==> src/rtl/store_drain_buffer.sv <==
//------------------------------------------------------------------------------
// Module      : store_drain_buffer
// Description : In-order CPU store buffer draining into the data memory write
//               port over a valid/ack handshake, with store-to-load forwarding.
// Revision    : 1.0 - initial release
//------------------------------------------------------------------------------
`default_nettype none

module store_drain_buffer #(
    parameter int ADDR_W = 8,
    parameter int DATA_W = 8,
    parameter int DEPTH  = 4
) (
    input  logic                     clk,
    input  logic                     rst,
    input  logic                     wr_valid,
    output logic                     wr_ready,
    input  logic [ADDR_W-1:0]        wr_addr,
    input  logic [DATA_W-1:0]        wr_data,
    output logic                     mem_we,
    output logic [ADDR_W-1:0]        mem_addr,
    output logic [DATA_W-1:0]        mem_wdata,
    input  logic                     mem_ack,
    input  logic [ADDR_W-1:0]        rd_addr,
    output logic                     fwd_hit,
    output logic [DATA_W-1:0]        fwd_data,
    output logic [$clog2(DEPTH):0]   count,
    output logic                     empty
);

    localparam int c_PTR_W = $clog2(DEPTH);
    localparam int c_CNT_W = c_PTR_W + 1;

    typedef enum logic [0:0] {
        S_IDLE = 1'b0,
        S_REQ  = 1'b1
    } state_t;

    state_t              r_state;
    logic [ADDR_W-1:0]   r_addr_mem [DEPTH];
    logic [DATA_W-1:0]   r_data_mem [DEPTH];
    logic [c_PTR_W-1:0]  r_head;
    logic [c_PTR_W-1:0]  r_tail;
    logic [c_CNT_W-1:0]  r_count;
    logic                r_mem_we;
    logic [ADDR_W-1:0]   r_mem_addr;
    logic [DATA_W-1:0]   r_mem_wdata;

    logic                w_push;
    logic                w_pop;
    logic [c_CNT_W-1:0]  w_count_next;
    logic [c_PTR_W-1:0]  w_sel_ptr;
    logic [c_CNT_W-1:0]  w_sel_stored;
    logic [ADDR_W-1:0]   w_load_addr;
    logic [DATA_W-1:0]   w_load_data;
    logic                w_fwd_hit;
    logic [DATA_W-1:0]   w_fwd_data;
    logic [c_PTR_W-1:0]  w_idx;

    assign wr_ready = (r_count != c_CNT_W'(DEPTH));
    assign w_push   = wr_valid && wr_ready;
    assign w_pop    = r_mem_we && mem_ack;

    always_comb begin
        w_count_next = r_count;
        case ({w_push, w_pop})
            2'b10:   w_count_next = r_count + c_CNT_W'(1);
            2'b01:   w_count_next = r_count - c_CNT_W'(1);
            default: w_count_next = r_count;
        endcase
    end

    // Entry that will be head next cycle: from storage if one is already
    // stored beyond the popped head, otherwise the store arriving right now.
    assign w_sel_ptr    = w_pop ? (r_head + c_PTR_W'(1)) : r_head;
    assign w_sel_stored = r_count - c_CNT_W'(w_pop);
    assign w_load_addr  = (w_sel_stored != '0) ? r_addr_mem[w_sel_ptr] : wr_addr;
    assign w_load_data  = (w_sel_stored != '0) ? r_data_mem[w_sel_ptr] : wr_data;

    always_ff @(posedge clk) begin
        if (w_push) begin
            r_addr_mem[r_tail] <= wr_addr;
            r_data_mem[r_tail] <= wr_data;
        end
    end

    always_ff @(posedge clk) begin
        if (rst) begin
            r_state     <= S_IDLE;
            r_head      <= '0;
            r_tail      <= '0;
            r_count     <= '0;
            r_mem_we    <= 1'b0;
            r_mem_addr  <= '0;
            r_mem_wdata <= '0;
        end else begin
            r_head  <= r_head + c_PTR_W'(w_pop);
            r_tail  <= r_tail + c_PTR_W'(w_push);
            r_count <= w_count_next;
            case (r_state)
                S_IDLE: begin
                    if (w_count_next != '0) begin
                        r_mem_we    <= 1'b1;
                        r_mem_addr  <= w_load_addr;
                        r_mem_wdata <= w_load_data;
                        r_state     <= S_REQ;
                    end
                end
                S_REQ: begin
                    if (w_pop) begin
                        if (w_count_next != '0) begin
                            r_mem_addr  <= w_load_addr;
                            r_mem_wdata <= w_load_data;
                        end else begin
                            r_mem_we <= 1'b0;
                            r_state  <= S_IDLE;
                        end
                    end
                end
                default: begin
                    r_mem_we <= 1'b0;
                    r_state  <= S_IDLE;
                end
            endcase
        end
    end

    // Walk entries oldest to youngest so the last match wins.
    always_comb begin
        w_fwd_hit  = 1'b0;
        w_fwd_data = '0;
        w_idx      = '0;
        for (int i = 0; i < DEPTH; i++) begin
            w_idx = r_head + c_PTR_W'(i);
            if ((c_CNT_W'(i) < r_count) && (r_addr_mem[w_idx] == rd_addr)) begin
                w_fwd_hit  = 1'b1;
                w_fwd_data = r_data_mem[w_idx];
            end
        end
    end

    assign fwd_hit   = w_fwd_hit;
    assign fwd_data  = w_fwd_data;
    assign mem_we    = r_mem_we;
    assign mem_addr  = r_mem_addr;
    assign mem_wdata = r_mem_wdata;
    assign count     = r_count;
    assign empty     = (r_count == '0);

endmodule

`default_nettype wire

==> config.mk <==
export PLATFORM = ihp-sg13g2
export DESIGN_NAME = store_drain_buffer
export DESIGN_NICKNAME = d
export VERILOG_FILES = /design/src/rtl/store_drain_buffer.sv
export SDC_FILE = /design/constraint.sdc
export NUM_CORES = 1
export LEC_CHECK = 0
export BUFFER_PORTS_ARGS = -buffer_cell sg13g2_buf_2
export CAP_MARGIN = 20
export CORE_MARGIN = 18
export CORE_UTILIZATION = 40
export CTS_CLUSTER_SIZE = 7
export DETAILED_ROUTE_END_ITERATION = 16
export HOLD_SLACK_MARGIN = 0.05
export REMOVE_ABC_BUFFERS = 1
export SLEW_MARGIN = 25
export SYNTH_ARGS = -nofsm -noshare
export SYNTH_HDL_FRONTEND = slang
export SYNTH_SLANG_ARGS = --single-unit
==> constraint.sdc <==
create_clock -name clk -period 3 [get_ports clk]
set_clock_uncertainty 0.2 [all_clocks]
set_input_delay 0.6 -clock clk [delete_from_list [all_inputs] [get_ports clk]]
set_output_delay 0.6 -clock clk [all_outputs]
set_load 0.1 [all_outputs]
==> ihp-sg13g2_excerpts/config.mk <==
# From ihp-sg13g2/config.mk (excerpt)
# The design's config.mk overrides what is set with ?=.
export DONT_USE_CELLS += \
sg13g2_lgcp_1 \
sg13g2_sighold \
sg13g2_slgcp_1 \
sg13g2_dfrbp_2
export CORE_MARGIN ?= 17.5
export PLACE_DENSITY ?= 0.65
export MIN_ROUTING_LAYER    ?= Metal2
export MAX_ROUTING_LAYER    ?= Metal5
==> ihp-sg13g2_excerpts/tech.lef <==
# From ihp-sg13g2/lef/sg13g2_tech.lef (excerpt)
LAYER Metal1
  TYPE ROUTING ;
  DIRECTION HORIZONTAL ;
  PITCH 0.42 ;
  WIDTH 0.16 ;
END Metal1
LAYER Metal2
  TYPE ROUTING ;
  DIRECTION VERTICAL ;
  PITCH 0.48 ;
  WIDTH 0.20 ;
END Metal2
LAYER Metal3
  TYPE ROUTING ;
  DIRECTION HORIZONTAL ;
  PITCH 0.42 ;
  WIDTH 0.20 ;
END Metal3
LAYER Metal4
  TYPE ROUTING ;
  DIRECTION VERTICAL ;
  PITCH 0.48 ;
  WIDTH 0.20 ;
END Metal4
LAYER Metal5
  TYPE ROUTING ;
  DIRECTION HORIZONTAL ;
  PITCH 0.42 ;
  WIDTH 0.20 ;
END Metal5
# From ihp-sg13g2/lef/sg13g2_stdcell.lef (excerpt)
SITE CoreSite
  CLASS CORE ;
  SIZE 0.48 BY 3.78 ;
END CoreSite
==> ihp-sg13g2_excerpts/setRC.tcl <==
# From ihp-sg13g2/setRC.tcl (excerpt)
# Resistance in kohm and capacitance in pF, per um of wire. Final timing uses extracted values instead.
set_layer_rc -layer Metal2 -resistance 2.53519E-03 -capacitance 1.69121E-04
set_layer_rc -layer Metal3 -resistance 1.54329E-03 -capacitance 1.82832E-04
set_layer_rc -layer Metal4 -resistance 6.31424E-04 -capacitance 1.66454E-04
set_layer_rc -layer Metal5 -resistance 6.84051E-04 -capacitance 8.57431E-05
set_wire_rc -signal -resistance 2.07259E-03 -capacitance 1.73072E-04
set_wire_rc -clock -resistance 2.48603E-03 -capacitance 1.44812E-04
==> ihp-sg13g2_excerpts/cells.lib <==
/* An excerpt, not the whole library; the values are those that the flow read. It holds, for a
   selection of cell families, the type with the most instances after synthesis of the first run. It
   also covers part of the worst setup path after synthesis of the first run. Delay tables are given
   for some arcs of that path. Everything else is left out. */
/* ihp-sg13g2/lib/sg13g2_stdcell_typ_1p20V_25C.lib */
library (sg13g2_stdcell_typ_1p20V_25C) {
  delay_model : table_lookup;
  capacitive_load_unit (1,pf);
  leakage_power_unit : "1pW";
  time_unit : "1ns";
  voltage_unit : "1V";
  nom_temperature : 25;
  nom_voltage : 1.2;
  operating_conditions (sg13g2_stdcell_typ_1p20V_25C) {
    process : 1;
    temperature : 25;
    voltage : 1.2;
  }
  lu_table_template (TIMING_DELAY_7x7ds1) {
    variable_1 : input_net_transition;
    variable_2 : total_output_net_capacitance;
  }
  cell (sg13g2_buf_1) {
    area : 7.2576;
    cell_leakage_power : 110.317;
    pin (X) {
      direction : "output";
      function : "A";
      timing () {
        related_pin : "A";
        timing_sense : positive_unate;
        timing_type : combinational;
        cell_fall (TIMING_DELAY_7x7ds1) {
          index_1 ("0.0186, 0.0966, 0.174, 0.3294, 0.6408, 1.263, 2.5074");
          index_2 ("0.001, 0.0234, 0.039, 0.0648, 0.108, 0.18, 0.3");
          values ( \
            "0.0526983, 0.107891, 0.142774, 0.200168, 0.296146, 0.455843, 0.722237", \
            "0.0854813, 0.142136, 0.177085, 0.234525, 0.330515, 0.491617, 0.756459", \
            "0.105421, 0.163464, 0.198522, 0.256115, 0.352066, 0.511884, 0.778005", \
            "0.132725, 0.194589, 0.229552, 0.287209, 0.383192, 0.54323, 0.809102", \
            "0.16867, 0.237272, 0.27227, 0.32979, 0.425438, 0.585066, 0.851331", \
            "0.212305, 0.292907, 0.329177, 0.387075, 0.482603, 0.641712, 0.908017", \
            "0.262584, 0.362418, 0.402889, 0.463657, 0.559591, 0.719389, 0.985341" \
          );
        }
      }
    }
    pin (A) {
      direction : "input";
      capacitance : 0.00226339;
    }
  }
  cell (sg13g2_dfrbpq_1) {
    area : 48.9888;
    cell_leakage_power : 510.516;
    pin (Q) {
      direction : "output";
      function : "IQ";
    }
    pin (CLK) {
      direction : "input";
      capacitance : 0.00276968;
    }
    pin (D) {
      direction : "input";
      capacitance : 0.00141962;
    }
    pin (RESET_B) {
      direction : "input";
      capacitance : 0.00508666;
    }
    ff (IQ,IQN) {
      clear : "RESET_B'";
      clocked_on : "CLK";
      next_state : "D";
    }
  }
  cell (sg13g2_mux2_1) {
    area : 18.144;
    cell_leakage_power : 246.339;
    pin (X) {
      direction : "output";
      function : "(!S*A0)+(S*A1)";
    }
    pin (A0) {
      direction : "input";
      capacitance : 0.00278055;
    }
    pin (A1) {
      direction : "input";
      capacitance : 0.00288461;
    }
    pin (S) {
      direction : "input";
      capacitance : 0.00505031;
    }
  }
  cell (sg13g2_nor2_1) {
    area : 7.2576;
    cell_leakage_power : 82.9235;
    pin (Y) {
      direction : "output";
      function : "!(A+B)";
    }
    pin (A) {
      direction : "input";
      capacitance : 0.00304068;
    }
    pin (B) {
      direction : "input";
      capacitance : 0.00291906;
    }
  }
  cell (sg13g2_nor3_1) {
    area : 9.072;
    pin (Y) {
      direction : "output";
      function : "!(A+B+C)";
      timing () {
        related_pin : "B";
        timing_sense : negative_unate;
        timing_type : combinational;
        cell_rise (TIMING_DELAY_7x7ds1) {
          index_1 ("0.0186, 0.0966, 0.174, 0.3294, 0.6408, 1.263, 2.5074");
          index_2 ("0.001, 0.0234, 0.039, 0.0648, 0.108, 0.18, 0.3");
          values ( \
            "0.0713288, 0.270165, 0.406929, 0.632144, 1.00944, 1.63824, 2.68612", \
            "0.0964829, 0.298894, 0.436026, 0.66196, 1.03993, 1.66866, 2.71678", \
            "0.112423, 0.325133, 0.462346, 0.688677, 1.06671, 1.69619, 2.74478", \
            "0.133441, 0.375226, 0.51581, 0.743072, 1.12124, 1.75103, 2.80035", \
            "0.161297, 0.45986, 0.614888, 0.851935, 1.23404, 1.86441, 2.91316", \
            "0.203621, 0.587076, 0.772111, 1.03961, 1.44614, 2.08793, 3.13766", \
            "0.268895, 0.768212, 1.00489, 1.33168, 1.80298, 2.50073, 3.58586" \
          );
        }
      }
    }
    pin (A) {
      direction : "input";
      capacitance : 0.00301098;
    }
    pin (B) {
      direction : "input";
      capacitance : 0.00302226;
    }
    pin (C) {
      direction : "input";
      capacitance : 0.00289876;
    }
  }
  cell (sg13g2_xnor2_1) {
    area : 14.5152;
    cell_leakage_power : 194.767;
    pin (Y) {
      direction : "output";
      function : "!(A^B)";
    }
    pin (A) {
      direction : "input";
      capacitance : 0.00562179;
    }
    pin (B) {
      direction : "input";
      capacitance : 0.00508831;
    }
  }
}
Cells and area after synthesis of the first run, for the excerpt's cell types:

Instances and area
* mux2_1: count 138, total area 2503.9 um2
* dfrbpq_1: count 89, total area 4360.0 um2
* nor2_1: count 55, total area 399.2 um2
* xnor2_1: count 34, total area 493.5 um2
* buf_1: count 31, total area 225.0 um2
* nor3_1: count 30, total area 272.2 um2
* other types (29): count 244, total area 3400.2 um2
* total: count 621, total area 11653.9 um2

Cell delays on the worst setup path before layout of the first run:

OpenSTA, ideal clock, no wires.

* path kind: register to output
* clock arrival at the launching flip-flop: 0.0000 ns

Arc by arc
* dfrbpq_1: arc CLK->Q, edge in and out rise->fall, slew at the input 0.0000 ns, fanout 2, output load 0.1022 pF, arc delay 0.3747 ns
* buf_1: arc A->X, edge in and out fall->fall, slew at the input 0.3140 ns, fanout 10, output load 0.0328 pF, arc delay 0.2126 ns
* nor3_1: arc B->Y, edge in and out fall->rise, slew at the input 0.1110 ns, fanout 3, output load 0.1059 pF, arc delay 1.0264 ns
* nor3_1: arc A->Y, edge in and out rise->fall, slew at the input 1.3174 ns, fanout 1, output load 0.0029 pF, arc delay 0.2012 ns
* a21o_2: arc A2->X, edge in and out fall->fall, slew at the input 0.1828 ns, fanout 2, output load 0.0047 pF, arc delay 0.1906 ns
* and3_1: arc A->X, edge in and out fall->fall, slew at the input 0.0355 ns, fanout 1, output load 0.0084 pF, arc delay 0.0868 ns
* buf_8: arc A->X, edge in and out fall->fall, slew at the input 0.0384 ns, fanout 8, output load 0.0227 pF, arc delay 0.0802 ns
* nand4_1: arc A->Y, edge in and out fall->rise, slew at the input 0.0248 ns, fanout 1, output load 0.0029 pF, arc delay 0.0348 ns
* nand4_1: arc A->Y, edge in and out rise->fall, slew at the input 0.0460 ns, fanout 1, output load 0.1000 pF, arc delay 0.8491 ns

* data arrival time: 3.0564 ns
* required time: 2.2000 ns
* slack: -0.8564 ns

==> results of run 1 <==
[Yosys cell counts, drive strengths merged, types with 3 or more instances]
cell type,number
mux2,138
dfrbpq,89
buf,62
nor2,55
xnor2,34
nor3,31
mux4,29
nand3,26
a21oi,25
nand2,25
nor2b,23
nand4,15
o21ai,15
xor2,11
nand2b,10
or3,7
or2,6
inv,5
or4,3
[area by class of cell]
type	count	share of cell area
multi-input cells	464	0.4581
flip-flops and latches	89	0.3057
repair buffers	157	0.1337
clock buffers	17	0.05250
tie cells	89	0.04525
clock inverters	7	0.002669
inverters	5	0.002034
[per-stage QoR]
stage / setup TNS (ps) / power [mW] / utilization / area, um2
finish: -148.8 / 5.770 / 0.5036 / 14270
global route: -1418 / 6.053 / 0.5036 / 14270
CTS: -415.6 / 5.793 / 0.5013 / 14210
detailed placement: -1069 / 4.561 / 0.4603 / 13050
global placement: 0 / 4.500 / 0.4601 / 13040
floorplan: -20320 / 4.074 / - / 11560
[timing repair]
item | CTS | global route
resized for setup | 42 | 6
endpoints found under the setup margin | 9 | 8
setup buffers | 19 | 3
pin swaps | 15 | 8
cloned | 0 | 0
[path summary, 6_finish.rpt]
check	end	slack, ps	cells past startpoint
worst max-delay path	fwd_data[6]	-40	13
worst min-delay path	mem_addr[0]	110	2
worst max register to register	r_addr_mem[3][1]	920	8
worst min register to register	mem_addr[0]	110	2
[kinds of logic (layout without fill, tap and decap cells)]
family	count (synthesis)	count (layout)	synth area share
other	1	89	0.0006228
AO/OA/AOI/OAI	43	43	0.03472
multiplexers	167	167	0.3097
flip-flops	89	89	0.3741
buffers and inverters	67	186	0.06539
AND/OR/NAND/NOR	209	209	0.1594
XOR/XNOR	45	45	0.05605
[power breakdown]
group	switching, mW	internal [mW]
clock network	0.382	0.805
logic	1.03	0.999
registers	0.319	2.24
[registers in the layout, summed over array words and instances (netlist names)]
| name | cells |
|---|---|
| r_tail | 2 |
| r_data_mem | 32 |
| mem_wdata | 8 |
| mem_we | 1 |
| count | 3 |
| r_addr_mem | 32 |
| r_state | 1 |
| mem_addr | 8 |
| r_head | 2 |
[worst max-delay path, cell delays in order, from the launching register on]
cell and delay (ps):
dfrbpq_2 210, buf_8 100, buf_16 80, buf_8 70, mux2_1 140, o21ai_1 80, or4_1 220, a221oi_1 170
buf_2 150, buf_8 90, mux2_1 150, nand4_1 50, nand4_1 270, buf_16 170
[metal layers]
metal	up-vias	global-route usage	share of wire
Metal5	-	0	0
Metal2	2336	0.1973	0.53
Metal1	2633	-	-
Metal4	0	0.004580	0.033
Metal3	126	0.1195	0.44
==> flow_metrics.env, run 1 <==
export IMPL_maxCapViolCount=0
export IMPL_rows=44
export IMPL_multi_input_area_um2=6539
export IMPL_die_h_um=206.7
export IMPL_grt_pass1_vias=5420
export IMPL_dp_hpwl_mm=18.95
export IMPL_drtPass1Iterations=4
export IMPL_drtAntennaViolNets=0
export IMPL_num_fill_cells=1607
export IMPL_required_ps=2200
export IMPL_syn_inst=621
export IMPL_drive_gt1_frac=0.1486
export IMPL_synth_flop_cell="dfrbpq_1"
export IMPL_final_period_utilization=1.014
export IMPL_fin_ws_ps=-40.72
export IMPL_grt_usage=0.07815
export IMPL_rsz0062_at_grt="yes"
export IMPL_vdd_drop_max_mv=4.717
export IMPL_slew_headroom=0.7594
export IMPL_yosysTopAreaCell="dfrbpq_1"
export IMPL_ys_seq_area_frac=0.3741
export IMPL_setup_viol=6
export IMPL_wl_metal4_um=795
export IMPL_grt_pass1_wl_mm=37.62
export IMPL_final_cell_mix="138 x mux2_1, 89 x tiehi, 87 x dfrbpq_1"
export IMPL_cp_end_kind="output pin"
export IMPL_drcViolationCount=0
export IMPL_dp_cells=784
export IMPL_routed_wl_mm=24.25
export IMPL_insertion_delay_ps=300
export IMPL_syn2layout_area_growth_pct=22.48
export IMPL_min_period_ps=3041
export IMPL_grt_max_degree=17
export IMPL_yosysWarnings=1
export IMPL_crit_fanout=8
export IMPL_crit_arrival_ps=2240
export IMPL_synth_top_cell_area_share=0.3741
export IMPL_wl_metal2_mm=12.89
export IMPL_clkTransAtPathRegs_ps=30
export IMPL_route_metal3_wl_mm=10.57
export IMPL_layout_cells_non_filler=828
export IMPL_vias=5095
export IMPL_status="finished with violations"
export IMPL_synthTopCellsByArea="dfrbpq_1 37%, mux2_1 21%, mux4_1 9.5%, xnor2_1 4.2%, nor2_1 3.4%"
export IMPL_min_path_type="reg2reg"
export IMPL_numPortBuffers=58
export IMPL_n_tap_cell=0
export IMPL_dr_first_iter_drc_count=321
export IMPL_power_density_nw_per_um2=404.2
export IMPL_fmax_mhz=328.9
export IMPL_cts_sinks=89
export IMPL_leakage_nw=982.8
export IMPL_violations="max-fanout violations, negative setup slack"
export IMPL_reg2reg_from="count[1]"
export IMPL_register_area_um2=4364
export IMPL_cts_htree_levels=4
export IMPL_grt_antenna_before_repair=0
export IMPL_fp_dieArea_um2=42720
export IMPL_vias_per_cell=6.153
export IMPL_syn_area_um2=11650
export IMPL_ys_seq_elements=89
export IMPL_chipWidth_um=206.7
export IMPL_startpoint_type="flip-flop"
export IMPL_place_gp_congestion=0.5099
export IMPL_synth_avg_cell_area_um2=18.77
export IMPL_cp_startpoint="r_head[1]"
export IMPL_cts_buffers=17
export IMPL_antenna_cells=0
export IMPL_overflow=0
export IMPL_pre_cts_ws_ps=-152.2
export IMPL_cts_root_buf="buf_8"
export IMPL_final_common_cell="mux2_1"
export IMPL_fanout_violations=1
export IMPL_tightestPinTransition_ps=603.2
export IMPL_ctsHoldBuffers=0
export IMPL_fin_nets=851
export IMPL_hold_violations=0
export IMPL_pin_count=59
export IMPL_initial_core_util=0.4112
export IMPL_path_class="reg2out"
export IMPL_core_area_um2=28340
export IMPL_holdWs_ps=112.0
export IMPL_slew_viol_final=0
export IMPL_avgRoutedWirePerCell_um=29.29
export IMPL_synth_cell_types=35
export IMPL_cts_tree="built"
export IMPL_hold_start="mem_addr[0]"
export IMPL_clock_path_buffers=2
Power figures use the tool's default switching activity.
==> run 2, diff against run 1 <==
==> constraint.sdc (replaced) <==
create_clock -name clk -period 3 [get_ports clk]
set_clock_uncertainty 0.2 [all_clocks]
set_input_delay 0.15 -clock clk [delete_from_list [all_inputs] [get_ports clk]]
set_output_delay 0.15 -clock clk [all_outputs]
set_load 0.1 [all_outputs]
==> run 2 against run 1 <==
The run ends with max-fanout violations unresolved. Register-to-register slack worse by 360 ps. Combinational power is essentially flat. Final area shrank 3.8%. Worst setup slack improved by 250 ps. Sequential share of layout area increased by 1.2 points. Critical endpoint unchanged.
==> flow_metrics.env, run 2 (synthesis results as in run 1) <==
export IMPL_cts_sinks=89
export IMPL_core_area_um2=28340
export IMPL_syn2layout_area_growth_pct=17.89
export IMPL_slew_headroom=0.7672
export IMPL_cp_startpoint="r_head[1]"
export IMPL_startpoint_type="flip-flop"
export IMPL_min_path_type="reg2reg"
export IMPL_cp_slowest_cell="dfrbpq_1"
export IMPL_status="finished with violations"
export IMPL_slew_viol_final=0
export IMPL_vdd_drop_max_mv=7.327
export IMPL_pin_count=59
export IMPL_dp_cells=766
export IMPL_leakage_nw=998.3
export IMPL_hold_violations=0
export IMPL_fin_ws_ps=205.6
export IMPL_cts_root_buf="buf_8"
export IMPL_fmax_mhz=357.9
export IMPL_fin_setup_tns_ps=0
export IMPL_hold_start="mem_wdata[7]"
export IMPL_avgRoutedWirePerCell_um=29.14
export IMPL_crit_fanout=8
export IMPL_drtAntennaViolNets=0
export IMPL_setup_viol=0
export IMPL_register_area_um2=4360
export IMPL_final_common_cell="mux2_1"
export IMPL_multi_input_area_um2=6525
export IMPL_top_regs="r_addr_mem: 32 flops, r_data_mem: 32 flops"
export IMPL_grt_pass1_vias=5274
export IMPL_clkTransAtPathRegs_ps=30
export IMPL_rows=44
export IMPL_n_tap_cell=0
export IMPL_initial_core_util=0.4112
export IMPL_dp_hpwl_mm=18.59
export IMPL_fin_total_pwr_mw=5.757
export IMPL_fanout_violations=1
export IMPL_max_stage_delay_ps=210
export IMPL_drcViolationCount=0
export IMPL_routed_wl_mm=23.78
export IMPL_pre_cts_ws_ps=369.1
export IMPL_final_period_utilization=0.9315
export IMPL_cts_htree_levels=4
export IMPL_dr_first_iter_drc_count=207
export IMPL_final_cell_mix="138 x mux2_1, 89 x dfrbpq_1, 89 x tiehi"
export IMPL_cts_buffers=17
export IMPL_path_class="reg2out"
export IMPL_fin_nets=839
export IMPL_vias_per_cell=6.132
export IMPL_cp_end_kind="output pin"
export IMPL_num_fill_cells=1626
export IMPL_grt_antenna_before_repair=0
export IMPL_crit_arrival_ps=2440
export IMPL_clock_path_buffers=2
export IMPL_maxCapViolCount=0
export IMPL_layout_cells_non_filler=816
export IMPL_crit_buf_inv=6
export IMPL_cp_top_family="buffers and inverters"
export IMPL_required_ps=2650
export IMPL_fp_dieArea_um2=42720
export IMPL_grt_pass1_wl_mm=36.58
export IMPL_drtPass1Iterations=4
export IMPL_violations="max-fanout violations"
export IMPL_overflow=0
export IMPL_cts_tree="built"
export IMPL_antenna_cells=0
export IMPL_reg2reg_from="mem_we"
export IMPL_min_period_ps=2794
export IMPL_drive_gt1_frac=0.1115
export IMPL_grt_usage=0.07590
export IMPL_numPortBuffers=58
export IMPL_rsz0062_at_grt="no"
export IMPL_power_density_nw_per_um2=419.0
export IMPL_chipWidth_um=206.7
export IMPL_grt_max_degree=17
export IMPL_die_h_um=206.7
export IMPL_tightestPinTransition_ps=583.7
export IMPL_crit_top_cell="buf_2"
export IMPL_vias=5004
export IMPL_place_gp_congestion=0.4781
export IMPL_insertion_delay_ps=300
export IMPL_worstPathCellList="buf_2, buf_2, mux2_1, xor2_1, or3_1, a221oi_1, buf_2, buf_1, buf_1, mux2_1, nand4_1, nand4_1, buf_4"
[run 2: path summary, 6_finish.rpt]
kind / endpoint / slack [ps] / cells after the start
worst max-delay path: fwd_data[6] / 210 / 13
worst min-delay path: mem_wdata[7] / 110 / 2
worst max register to register: mem_addr[2] / 560 / 11
worst min register to register: mem_wdata[7] / 110 / 2
[run 2: metrics by stage]
stage          instance area (um2)  utilization  hold slack, ps
2_1_floorplan                11560            -           2.717
3_3_place_gp                 12540       0.4425           101.1
3_5_place_dp                 12540       0.4425           104.8
4_1_cts                      13660       0.4818           114.3
5_1_grt                      13740       0.4848           126.8
6_report                     13740       0.4848           108.7
[run 2: power breakdown]
part / total [mW] / internal (mW) / switching (mW)
logic: 2.01 / 0.986 / 1.02
clock network: 1.19 / 0.805 / 0.384
registers: 2.56 / 2.24 / 0.324
[run 2: cell type report]
| cell class | count | area share |
|---|---|---|
| multi-input combinational | 464 | 0.4749 |
| clock buffer | 17 | 0.05454 |
| clock inverter | 7 | 0.002773 |
| timing repair buffer | 145 | 0.1013 |
| sequential | 89 | 0.3174 |
| inverter | 5 | 0.002113 |
| tie | 89 | 0.04702 |
[run 2: worst reg2reg max path, delay by kind of cell (launching register included)]
family                 cells  stage delay [ps]
AND/OR/NAND/NOR            7              930
AO/OA/AOI/OAI              1              130
buffers and inverters      3              840
flip-flops                 1              200
[run 2: per-layer routing]
metal / track usage / up-vias / routed length [um]
Metal4: 0.0008328 / 0 / 538
Metal1: - / 2607 / -
Metal2: 0.1848 / 2313 / 12420
Metal5: 0 / - / 0
Metal3: 0.1242 / 84 / 10820
[run 2: what timing repair did]
item | in CTS | in global routing
setup buffers | 0 | 6
setup endpoints to repair | 0 | 8
resized for setup | 0 | 9
hold buffers | 20 | 0
hold endpoints to repair | 88 | 0
==> run 3, diff against run 2 <==
--- a/config.mk
+++ b/config.mk
@@ -5,7 +5,7 @@
 export SDC_FILE = /design/constraint.sdc
 export NUM_CORES = 1
 export LEC_CHECK = 0
-export BUFFER_PORTS_ARGS = -buffer_cell sg13g2_buf_2
+export BUFFER_PORTS_ARGS = -buffer_cell sg13g2_buf_1
 export CAP_MARGIN = 20
 export CORE_MARGIN = 18
 export CORE_UTILIZATION = 40
==> run 3 against run 2 <==
The flow still finishes with violations (max-fanout violations). Largest cell class unchanged. Clock-buffer cell count unchanged. Critical path depth is 1 lower. Sequential share of layout area up 0.16 points. Critical endpoint is now fwd_data[5]. Maximum frequency shrank 0.85%. First-iteration DRC count increased by 30%.
==> flow_metrics.env, run 3 (synthesis results as in run 1) <==
export IMPL_clock_path_buffers=2
export IMPL_final_area_um2=13670
export IMPL_path_class="reg2out"
export IMPL_cts_buffers=17
export IMPL_register_area_um2=4362
export IMPL_holdWs_ps=109.2
export IMPL_min_delay_path_depth=2
export IMPL_syn2layout_area_growth_pct=17.33
export IMPL_min_period_ps=2819
export IMPL_cts_root_buf="buf_8"
export IMPL_vdd_drop_max_mv=4.000
export IMPL_grt_antenna_before_repair=0
export IMPL_hold_violations=0
export IMPL_tightestPinTransition_ps=698.0
export IMPL_drive_gt1_frac=0.05515
export IMPL_maxCapViolCount=0
export IMPL_multi_input_area_um2=6525
export IMPL_rsz0062_at_grt="no"
export IMPL_cts_tree="built"
export IMPL_avgRoutedWirePerCell_um=29.49
export IMPL_insertion_delay_ps=290
export IMPL_chipWidth_um=206.7
export IMPL_crit_fanout=8
export IMPL_numPortBuffers=58
export IMPL_cts_htree_levels=4
export IMPL_drcViolationCount=0
export IMPL_vias_per_cell=6.218
export IMPL_power_density_nw_per_um2=420.6
export IMPL_fin_nets=839
export IMPL_final_period_utilization=0.9395
export IMPL_startpoint_type="flip-flop"
export IMPL_place_gp_congestion=0.4945
export IMPL_n_tap_cell=0
export IMPL_fmax_mhz=354.8
export IMPL_slew_headroom=0.7216
export IMPL_crit_arrival_ps=2470
export IMPL_die_h_um=206.7
export IMPL_top_regs="r_addr_mem: 32 flops, r_data_mem: 32 flops"
export IMPL_setup_viol=0
export IMPL_route_metal3_wl_mm=10.79
export IMPL_grt_usage=0.07638
export IMPL_grt_max_degree=17
export IMPL_dp_hpwl_mm=18.40
export IMPL_final_common_cell="mux2_1"
export IMPL_grt_pass1_wl_mm=37.03
export IMPL_pin_count=59
export IMPL_fp_dieArea_um2=42720
export IMPL_overflow=0
export IMPL_grt_pass1_vias=5296
export IMPL_rows=44
export IMPL_dr_first_iter_drc_count=269
export IMPL_min_path_type="reg2reg"
export IMPL_cp_end_kind="output pin"
export IMPL_drtPass1Iterations=4
export IMPL_pre_cts_ws_ps=386.9
export IMPL_routed_wl_mm=24.06
export IMPL_drtAntennaViolNets=0
export IMPL_slew_viol_final=0
export IMPL_violations="max-fanout violations"
export IMPL_num_fill_cells=1635
export IMPL_fin_ws_ps=181.5
export IMPL_status="finished with violations"
export IMPL_required_ps=2650
export IMPL_clkTransAtPathRegs_ps=30
export IMPL_fin_total_pwr_mw=5.752
export IMPL_post_dp_cell_area_um2=12520
export IMPL_initial_core_util=0.4112
export IMPL_antenna_cells=0
export IMPL_r2r_cells=9
export IMPL_fanout_violations=1
export IMPL_core_area_um2=28340
export IMPL_cts_sinks=89
export IMPL_leakage_nw=999.0
export IMPL_fin_setup_tns_ps=0
export IMPL_vias=5074
export IMPL_wl_metal4_um=637
export IMPL_final_cell_mix="138 x mux2_1, 102 x buf_1, 89 x tiehi"
export IMPL_wl_metal2_mm=12.59
==> run 3: final timing paths <==
check | from | to | slack (ps)
min reg2reg | mem_wdata[7] | mem_wdata[7] | 110
max | r_head[1] | fwd_data[5] | 180
min | mem_wdata[7] | mem_wdata[7] | 110
max reg2reg | r_head[0] | mem_addr[2] | 400
==> run 3: repair_timing <==
action | 4_1_cts | 5_1_grt
endpoints found under the setup margin | 0 | 8
endpoints found under the hold margin | 83 | 0
resized for setup | 0 | 2
hold buffers | 20 | 0
setup buffers | 0 | 4
==> run 3: area by class of cell <==
class	count	share of cell area
clock inverter	7	0.002787
tie	89	0.04724
sequential	89	0.3190
clock buffer	17	0.05480
multi-input combinational	464	0.4772
inverter	5	0.002123
timing repair buffer	145	0.09687
==> run 3: worst max-delay path: stages, from the launching register on <==
cell	delay [ps]
dfrbpq_2	240
buf_1	200
buf_1	170
mux2_1	200
mux2_1	130
xnor2_1	80
nand3_1	130
nor4_2	280
buf_1	240
nor3_1	90
o21ai_1	90
nand4_1	150
buf_4	180
==> run 3: stage by stage <==
stage            util  cells
4_1_cts        0.4811    812
6_report       0.4825    816
3_5_place_dp   0.4418    768
3_3_place_gp   0.4418    768
5_1_grt        0.4825    816
2_1_floorplan       -    647
==> run 3: report_power, final <==
part | total [mW] | switching (mW) | internal, mW
combinational | 1.99 | 1.03 | 0.965
clock | 1.20 | 0.392 | 0.805
sequential | 2.56 | 0.326 | 2.24
==> run 3: routing by layer <==
metal,GRT usage,up-vias,part of all wire
Metal1,-,2607,-
Metal2,0.1929,2365,0.52
Metal3,0.1199,100,0.45
Metal4,0.0005205,2,0.026
Metal5,0,-,0.0018
